==> config.mk <==
export PLATFORM = asap7
export DESIGN_NAME = lpffir_axis
export DESIGN_NICKNAME = d
export VERILOG_FILES = /design/src/rtl/lpffir_pkg.sv /design/src/rtl/lpffir_core.sv /design/src/rtl/lpffir_axis.sv
export SDC_FILE = /design/constraint.sdc
export NUM_CORES = 1
export LEC_CHECK = 0
export BUFFER_PORTS_ARGS = -buffer_cell BUFx4_ASAP7_75t_R
export CAP_MARGIN = 20
export CORE_ASPECT_RATIO = 1.1
export CORE_MARGIN = 1.2
export CORE_UTILIZATION = 45
export CORNER = TC
export DETAILED_ROUTE_END_ITERATION = 7
export GPL_TIMING_DRIVEN = 0
export SYNTH_ARGS = -nofsm -noshare
export SYNTH_HDL_FRONTEND = slang
export SYNTH_SLANG_ARGS = --single-unit
==> constraint.sdc <==
# times in ps, capacitances in fF
create_clock -name aclk_i -period 750 [get_ports aclk_i]
set_input_delay 37.5 -clock aclk_i [delete_from_list [all_inputs] [get_ports aclk_i]]
set_output_delay 37.5 -clock aclk_i [all_outputs]
set_load 1 [all_outputs]
==> src/rtl/lpffir_pkg.sv <==
// rtl/lpffir_pkg.sv - shared widths and sample type for the moving-sum FIR
package lpffir_pkg;

  localparam int DATA_W = 16;
  localparam int NTAPS  = 6;

  typedef logic [DATA_W-1:0] sample_t;

endpackage

==> src/rtl/lpffir_core.sv <==
// rtl/lpffir_core.sv - 6-tap unity-coefficient delay line and adder tree
module lpffir_core
  import lpffir_pkg::*;
(
  input  logic    aclk_i,
  input  logic    aresetn_i,
  input  logic    shift_en_i,
  input  sample_t x0_i,
  output sample_t sum_o
);

  // x1 is the newest stored sample, x5 the oldest; names kept flat for probing.
  sample_t x0;
  sample_t x1;
  sample_t x2;
  sample_t x3;
  sample_t x4;
  sample_t x5;

  sample_t h0;
  sample_t h1;
  sample_t h2;
  sample_t h01;

  assign x0 = x0_i;

  // Shift the history on every accepted sample; reset wins over a shift.
  always_ff @(posedge aclk_i) begin
    if (aresetn_i) begin
      x1 <= '0;
      x2 <= '0;
      x3 <= '0;
      x4 <= '0;
      x5 <= '0;
    end else if (shift_en_i) begin
      x5 <= x4;
      x4 <= x3;
      x3 <= x2;
      x2 <= x1;
      x1 <= x0;
    end
  end

  // Balanced pairwise tree; every sum wraps at the sample width.
  always_comb begin
    h0    = x0 + x1;
    h1    = x2 + x3;
    h2    = x4 + x5;
    h01   = h0 + h1;
    sum_o = h01 + h2;
  end

endmodule

==> src/rtl/lpffir_axis.sv <==
// rtl/lpffir_axis.sv - zero-latency AXI-Stream wrapper around the moving-sum core
module lpffir_axis
  import lpffir_pkg::*;
(
  input  logic              aclk_i,
  input  logic              aresetn_i,
  input  logic [DATA_W-1:0] rx_tdata_i,
  input  logic              rx_tvalid_i,
  input  logic              rx_tlast_i,
  output logic              rx_tready_o,
  output logic [DATA_W-1:0] tx_tdata_o,
  output logic              tx_tvalid_o,
  output logic              tx_tlast_o,
  input  logic              tx_tready_i
);

  logic    w_shift_en;
  sample_t w_sum;

  // Handshake passes straight through; a transfer on rx is a transfer on tx.
  always_comb begin
    rx_tready_o = tx_tready_i & ~aresetn_i;
    tx_tvalid_o = rx_tvalid_i & ~aresetn_i;
    tx_tlast_o  = rx_tlast_i;
    w_shift_en  = rx_tvalid_i & rx_tready_o;
    tx_tdata_o  = w_sum;
  end

  lpffir_core core (
    .aclk_i     (aclk_i),
    .aresetn_i  (aresetn_i),
    .shift_en_i (w_shift_en),
    .x0_i       (rx_tdata_i),
    .sum_o      (w_sum)
  );

endmodule

==> results.ini, run 1 <==
[drt]
routed_via_density = 6.71
vias = 4479
route.detailed.drc = 0
topRoutingLayerUsed = M5
drt_iter0_markers = 101
antenna_left = 0
drt-pass1-iter-count = 3
drt-m2-wl_um = 563
wl_per_cell_um = 2.12
wl_m3_um = 721
wl_mm = 1.41
dr_wl_m4_um = 90

[clocking]
cts_resized = 0
clockBufferDepth = 2
cts.clk_slew.worst_paths_ps = 24
cts.sinks = 80
htree_levels = 3
numCtsBuffers = 9
tritoncts = done
clkLatencyLatePin_ps = 64
cts-root-buf = BUFx4

[grt]
grt_pass1_wl_mm = 2.24
grt_overflow = 0
grt_pass1_vias = 4419
grt_max_degree = 13
grt_usage_pct = 8.03

[sta]
slew_headroom_pct = 50.1
hold_viol_final = 0
setup_viol = 0
layout_min_cycle_time_ps = 717
tightest_slew_ps = 160
period_share_pct = 95.6
max_freq_mhz = 1390
rsz0062_at_grt = no
worst_slack_ps = 33.1
final.setup_skew_ps = 3.44
hold_slack_ps = 4.17
tns_ps = 0
drv_slew = 0

[worst_hold_path]
holdCritStartpoint = rx_tdata_i[0]
holdCritPathClass = primary input to flip-flop
holdPathStages = 2

[finish]
n_fill_cell = 801
final-seq-area_sq_um = 23.3
antenna_cells = 0
fin_nets = 647
drive_gt1_share_pct = 41.3
finalInstanceArea_sq_um = 79.8
multi_input_area_sq_um = 41.7
area_growth_pct = 12.8

[floorplanning]
die_h_um = 15.6
rows = 48
core-area_sq_um = 154
floorplan.initialDensity_pct = 46.0
dieWidth_um = 14.4
dieArea_sq_um = 223
num_io_pins = 40

[synthesis]
yosysTopAreaCell = DFFHQNx1
synth_area_per_cell_sq_um = 0.139
synth_cell_types = 34
synthArstFlopShare_pct = 0
ys_seq_area_share_pct = 33.0
yosysTopAreaCellShare_pct = 33.0
synth-seq-cells = 80
syn_nets = 590
synth_common_cells = DFFHQNx1, INVx1, NAND2x1
yosysWarnings = 1
synthTopCellsByArea = DFFHQNx1, FAx1, OA211x2
synth_cells = 510
syn_area_sq_um = 70.8
synth_ff_type = DFFHQNx1
yosysMostFrequentCell = DFFHQNx1

[setup_path]
rr_worst_depth = 2
crit-reg2reg-launch = core.x3[6]
worstPathArrival_ps = 679
critPathLaunchType = flip-flop
critPathKind = flip-flop to output pin
worstPathMaxFanout = 4
cp-end-kind = output pin
startpoint = core.x4[2]
required_ps = 713

[pwr]
p_leak_nw = 65.1
worst_ir_drop_vdd_mv = 1.16
p_int_mw = 0.330
switchingPower_mw = 0.173
power.density_nw_per_um2 = 6310
finalPower_mw = 0.503
pwr-share-clk_pct = 16.6
pwr-share-comb_pct = 55.0
seqPwrFrac_pct = 28.3
switching_share_pct = 34.4

[placed_design]
place_worst_setup_slack_ps = 94.3
placed_area_sq_um = 77.3
gp_congestion = 0.547
dp_hpwl_mm = 1.07
portBuffers = 37

[job]
cap_violations = 0

[outcome]
status = complete, no violations

==> through the flow <==
stage	std cells	utilization [%]
6_report	668	51.8
5_1_grt	668	51.8
4_1_cts	659	51.4
3_5_place_dp	643	50.2
3_3_place_gp	643	50.2
2_1_floorplan	510	-
==> cell type report <==
cell class	instances	area share [%]
clock buffers	15	2.14
flip-flops and latches	80	29.2
multi-input cells	323	52.3
plain buffers	30	2.92
well taps	96	3.51
clock inverters	1	0.0913
repair buffers	46	5.59
inverters	77	4.24
==> cells in the final DEF, fill, tap and decap left out, types with 9 or more instances in the layout <==
| master | netlist | layout |
|---|---|---|
| DFFHQNx1 | 80 | 80 |
| INVx1 | 76 | 76 |
| NAND2x1 | 73 | 73 |
| OA211x2 | 67 | 67 |
| FAx1 | 59 | 59 |
| BUFx4 | 0 | 46 |
| BUFx2 | 22 | 31 |
| XNOR2x2 | 22 | 22 |
| OA21x2 | 18 | 18 |
| OAI21x1 | 17 | 17 |
| XOR2x2 | 12 | 12 |
| BUFx3 | 7 | 9 |
==> critical path, stage by stage, from the launching register on <==
cell and delay, ps:
DFFHQNx1 59, INVx1 21, FAx1 69, FAx1 79
FAx1 77, BUFx3 27, NOR2x1 16, FAx1 32
MAJx2 39, AO21x1 25, AO221x1 44, OA31x2 37
AND4x1 22, OR4x1 35, BUFx4 27
==> flip-flops by register name (all words and copies together), names as in the netlist <==
register and flops:
core.x1 16, core.x2 16, core.x3 16, core.x4 16, core.x5 16
==> power by group through the flow <==
stage                     Combinational [mW]  Clock, mW  Sequential, mW
after floorplan                        0.208          0           0.147
after global placement                 0.274          0           0.148
after detailed placement               0.276          0           0.148
after CTS                              0.277     0.0847           0.143
after global routing                   0.291     0.0893           0.143
final                                  0.277     0.0838           0.143
==> cell families after synthesis <==
kind of cell	Yosys count	share of synthesized area, %
AOI/OAI and AO/OA	117	19.4
buffers and inverters	107	8.08
and+or+nand+nor	104	13.1
DFF	80	33.0
adders and majority gates	67	18.5
xor gates and xnor gates	35	7.95
==> repair_timing <==
action,4_1_cts,5_1_grt
hold endpoints to repair,0,7
hold buffers,0,7
setup buffers,0,2
endpoints found under the setup margin,0,2
==> metal layers <==
layer  GRT usage (%)  vias to the layer above
M1                 -                     1650
M2              18.0                     2586
M3              16.7                      213
M4              1.59                       30
M5              2.60                        0
M6                 0                        0
M7                 0                        -
==> worst paths after layout <==
| path | end | slack [ps] |
|---|---|---|
| max | tx_tdata_o[14] | 33 |
| min | core.x1[0] | 4 |
| max reg2reg | core.x4[6] | 617 |
| min reg2reg | core.x1[15] | 75 |
Note: power is estimated with default switching activity, not from simulation.
==> inputs of run 2 (changes only) <==
--- a/config.mk
+++ b/config.mk
@@ -9,10 +9,11 @@
 export CAP_MARGIN = 20
 export CORE_ASPECT_RATIO = 1.1
 export CORE_MARGIN = 1.2
-export CORE_UTILIZATION = 45
+export CORE_UTILIZATION = 35
 export CORNER = TC
 export DETAILED_ROUTE_END_ITERATION = 7
 export GPL_TIMING_DRIVEN = 0
+export REMOVE_ABC_BUFFERS = 1
 export SYNTH_ARGS = -nofsm -noshare
 export SYNTH_HDL_FRONTEND = slang
 export SYNTH_SLANG_ARGS = --single-unit
==> run 2 against run 1 <==
Against the previous run:
- utilization is 11 points lower
- highest routed layer unchanged
- register-to-register slack about the same
- largest cell class unchanged
- sequential power about the same
- clock power grew 12%
==> results.ini, run 2 (same netlist as run 1, synthesis figures left out) <==
[outcome]
status = complete, no violations  ; unchanged

[drt]
wl_mm = 1.16  ; was 1.41 mm
vias = 4274  ; was 4,479
drt-pass1-iter-count = 3  ; unchanged
drt_iter0_markers = 91  ; was 101
antenna_left = 0  ; unchanged
routed_via_density = 6.38  ; was 6.71
route.detailed.drc = 0  ; unchanged
wl_per_cell_um = 1.74  ; was 2.12 um

[worst_hold_path]
hold_end = core.x1[14]  ; was core.x1[0]
holdCritPathClass = primary input to flip-flop  ; unchanged
holdPathStages = 3  ; was 2
holdCritStartpoint = rx_tdata_i[14]  ; was rx_tdata_i[0]

[floorplanning]
die_h_um = 17.3  ; was 15.6 um
floorplan.initialDensity_pct = 36.0  ; was 46.0%
dieArea_sq_um = 276  ; was 223 sq um
rows = 54  ; was 48
dieWidth_um = 16.0  ; was 14.4 um
core-area_sq_um = 197  ; was 154 sq um
num_io_pins = 40  ; unchanged

[sta]
hold_viol_final = 0  ; unchanged
period_share_pct = 95.2  ; was 95.6%
worst_slack_ps = 35.8  ; was 33.1 ps
tightest_slew_ps = 191  ; was 160 ps
max_freq_mhz = 1400  ; was 1390 MHz
final.setup_skew_ps = 3.66  ; was 3.44 ps
hold_slack_ps = 6.73  ; was 4.17 ps
tns_ps = 0  ; unchanged
layout_min_cycle_time_ps = 714  ; was 717 ps
rsz0062_at_grt = no  ; unchanged
drv_slew = 0  ; unchanged
setup_viol = 0  ; unchanged
slew_headroom_pct = 40.3  ; was 50.1%

[setup_path]
r2r_slack_ps = 618  ; was 617 ps
reg2reg_to = core.x2[0]  ; was core.x4[6]
cpMaxStageDelayCell = FAx1  ; unchanged
cp-end-kind = output pin  ; unchanged
worstPathArrival_ps = 677  ; was 679 ps
critPathLaunchType = flip-flop  ; unchanged
crit-reg2reg-launch = core.x1[0]  ; was core.x3[6]
worstPathMaxFanout = 5  ; was 4
worst_path_most_repeated_cell = FAx1  ; unchanged
critPathKind = flip-flop to output pin  ; unchanged
crit_path_cell_trace = INVx1 > FAx1 > FAx1 > FAx1 > MAJx2 > AO21x1 > AO221x1 > OA31x2 > AND4x1 > OR4x1 > BUFx4  ; was INVx1 > FAx1 > FAx1 > FAx1 > BUFx3 > NOR2x1 > FAx1 > MAJx2 > AO21x1 > AO221x1 > OA31x2 > AND4x1 > OR4x1 > BUFx4
critical_path_buf_inv_count = 2  ; was 3
critical-path-max-stage-delay_ps = 138  ; was 79 ps
required_ps = 713  ; about the same
critical-path-top-delay-family = adder cells  ; unchanged
rr_worst_depth = 2  ; unchanged

[placed_design]
dp_hpwl_um = 889  ; was 1.07 mm
gp_congestion = 0.555  ; was 0.547
place_worst_setup_slack_ps = 83.2  ; was 94.3 ps
portBuffers = 37  ; unchanged

[clocking]
cts.clk_slew.worst_paths_ps = 24  ; about the same
clkLatencyLatePin_ps = 64  ; about the same
cts-root-buf = BUFx4  ; unchanged
clockBufferDepth = 2  ; unchanged
htree_levels = 3  ; unchanged
cts.sinks = 80  ; unchanged
tritoncts = done  ; unchanged
numCtsBuffers = 9  ; unchanged

[grt]
grt_pass1_wl_mm = 1.98  ; was 2.24 mm
grt_max_degree = 68  ; was 13
grt_usage_pct = 5.46  ; was 8.03%
grt_pass1_vias = 4282  ; was 4,419
grt_overflow = 0  ; unchanged

[pwr]
seqPwrFrac_pct = 27.6  ; was 28.3%
p_int_mw = 0.339  ; was 0.330 mW
pwr-share-comb_pct = 54.2  ; was 55.0%
worst_ir_drop_vdd_mv = 1.66  ; was 1.16 mV
switchingPower_mw = 0.177  ; was 0.173 mW
pwr-share-clk_pct = 18.2  ; was 16.6%
switching_share_pct = 34.3  ; was 34.4%
finalPower_mw = 0.516  ; was 0.503 mW
power.density_nw_per_um2 = 6380  ; was 6310 nW/um^2
p_leak_nw = 67.7  ; was 65.1 nW

[finish]
antenna_cells = 0  ; unchanged
final_common_cell = DFFHQNx1  ; unchanged
n_fill_cell = 954  ; was 801
layout_common_cells = DFFHQNx1, INVx1, NAND2x1, OA211x2, FAx1  ; unchanged
drive_gt1_share_pct = 40.2  ; was 41.3%
area_growth_pct = 14.2  ; was 12.8%
fin_nets = 637  ; was 647

[job]
cap_violations = 0  ; unchanged

-- run 2: cell count changes in the layout (fill, tap and decap cells not counted), sizes merged --
cell,previous run,this run
INV,78,80
BUF,91,79
-- run 2: area by class of cell --
type                    instances  area, sq um  share of cell area (%)
multi-input cells             323         41.7                    51.7
flip-flops and latches         80         23.3                    28.9
clock inverters                 3        0.219                   0.271
clock buffers                  13         1.84                    2.27
repair buffers                 66         7.14                    8.84
inverters                      77         3.38                    4.19
well taps                     108         3.15                    3.90
-- run 2: per-layer routing --
layer | global-route usage (%) | routed length (um) | vias up
M2 | 12.1 | 466 | 2468
M7 | 0 | 0 | -
M6 | 0 | 0 | 0
M3 | 10.8 | 590 | 137
M4 | 1.86 | 67 | 36
M5 | 2.05 | 38 | 0
M1 | - | - | 1633
-- run 2: how the worst max path moves through the flow --
stage | start | endpoint | cells after the start
5_1_grt | core.x4[2] | tx_tdata_o[14] | 13
3_3_place_gp | aresetn_i | core.x4[8] | 4
6_report | core.x4[4] | tx_tdata_o[14] | 11
4_1_cts | core.x4[6] | tx_tdata_o[14] | 10
2_1_floorplan | core.x4[6] | tx_tdata_o[14] | 9
3_5_place_dp | core.x4[6] | tx_tdata_o[14] | 10
-- run 2: tightest hold or removal path, delay by kind of cell --
family | cells | cell delay [ps]
buffers and inverters | 2 | 38
AOI/OAI and AO/OA | 1 | 11
-- run 2: metrics by stage --
step | area, sq um | cells | utilization (%)
after floorplan | 68.4 | 480 | -
after global placement | 75.4 | 625 | 38.3
after detailed placement | 77.4 | 636 | 39.3
after CTS | 79.6 | 654 | 40.4
after global routing | 80.8 | 670 | 41.0
final | 80.8 | 670 | 41.0
-- run 2: timing repair --
item                                   in CTS  in global routing
hold buffers                                2                 13
setup endpoints to repair                   0                  3
endpoints found under the hold margin       2                 13
gates resized for setup                     0                  0
setup buffers                               0                  3
-- run 2: power by group through the flow --
stage	clock network, mW	logic (mW)	registers (mW)
global route	0.0993	0.295	0.143
CTS	0.0957	0.279	0.143
detailed placement	0	0.277	0.148
global placement	0	0.278	0.148
finish	0.0939	0.279	0.142
floorplan	0	0.207	0.147
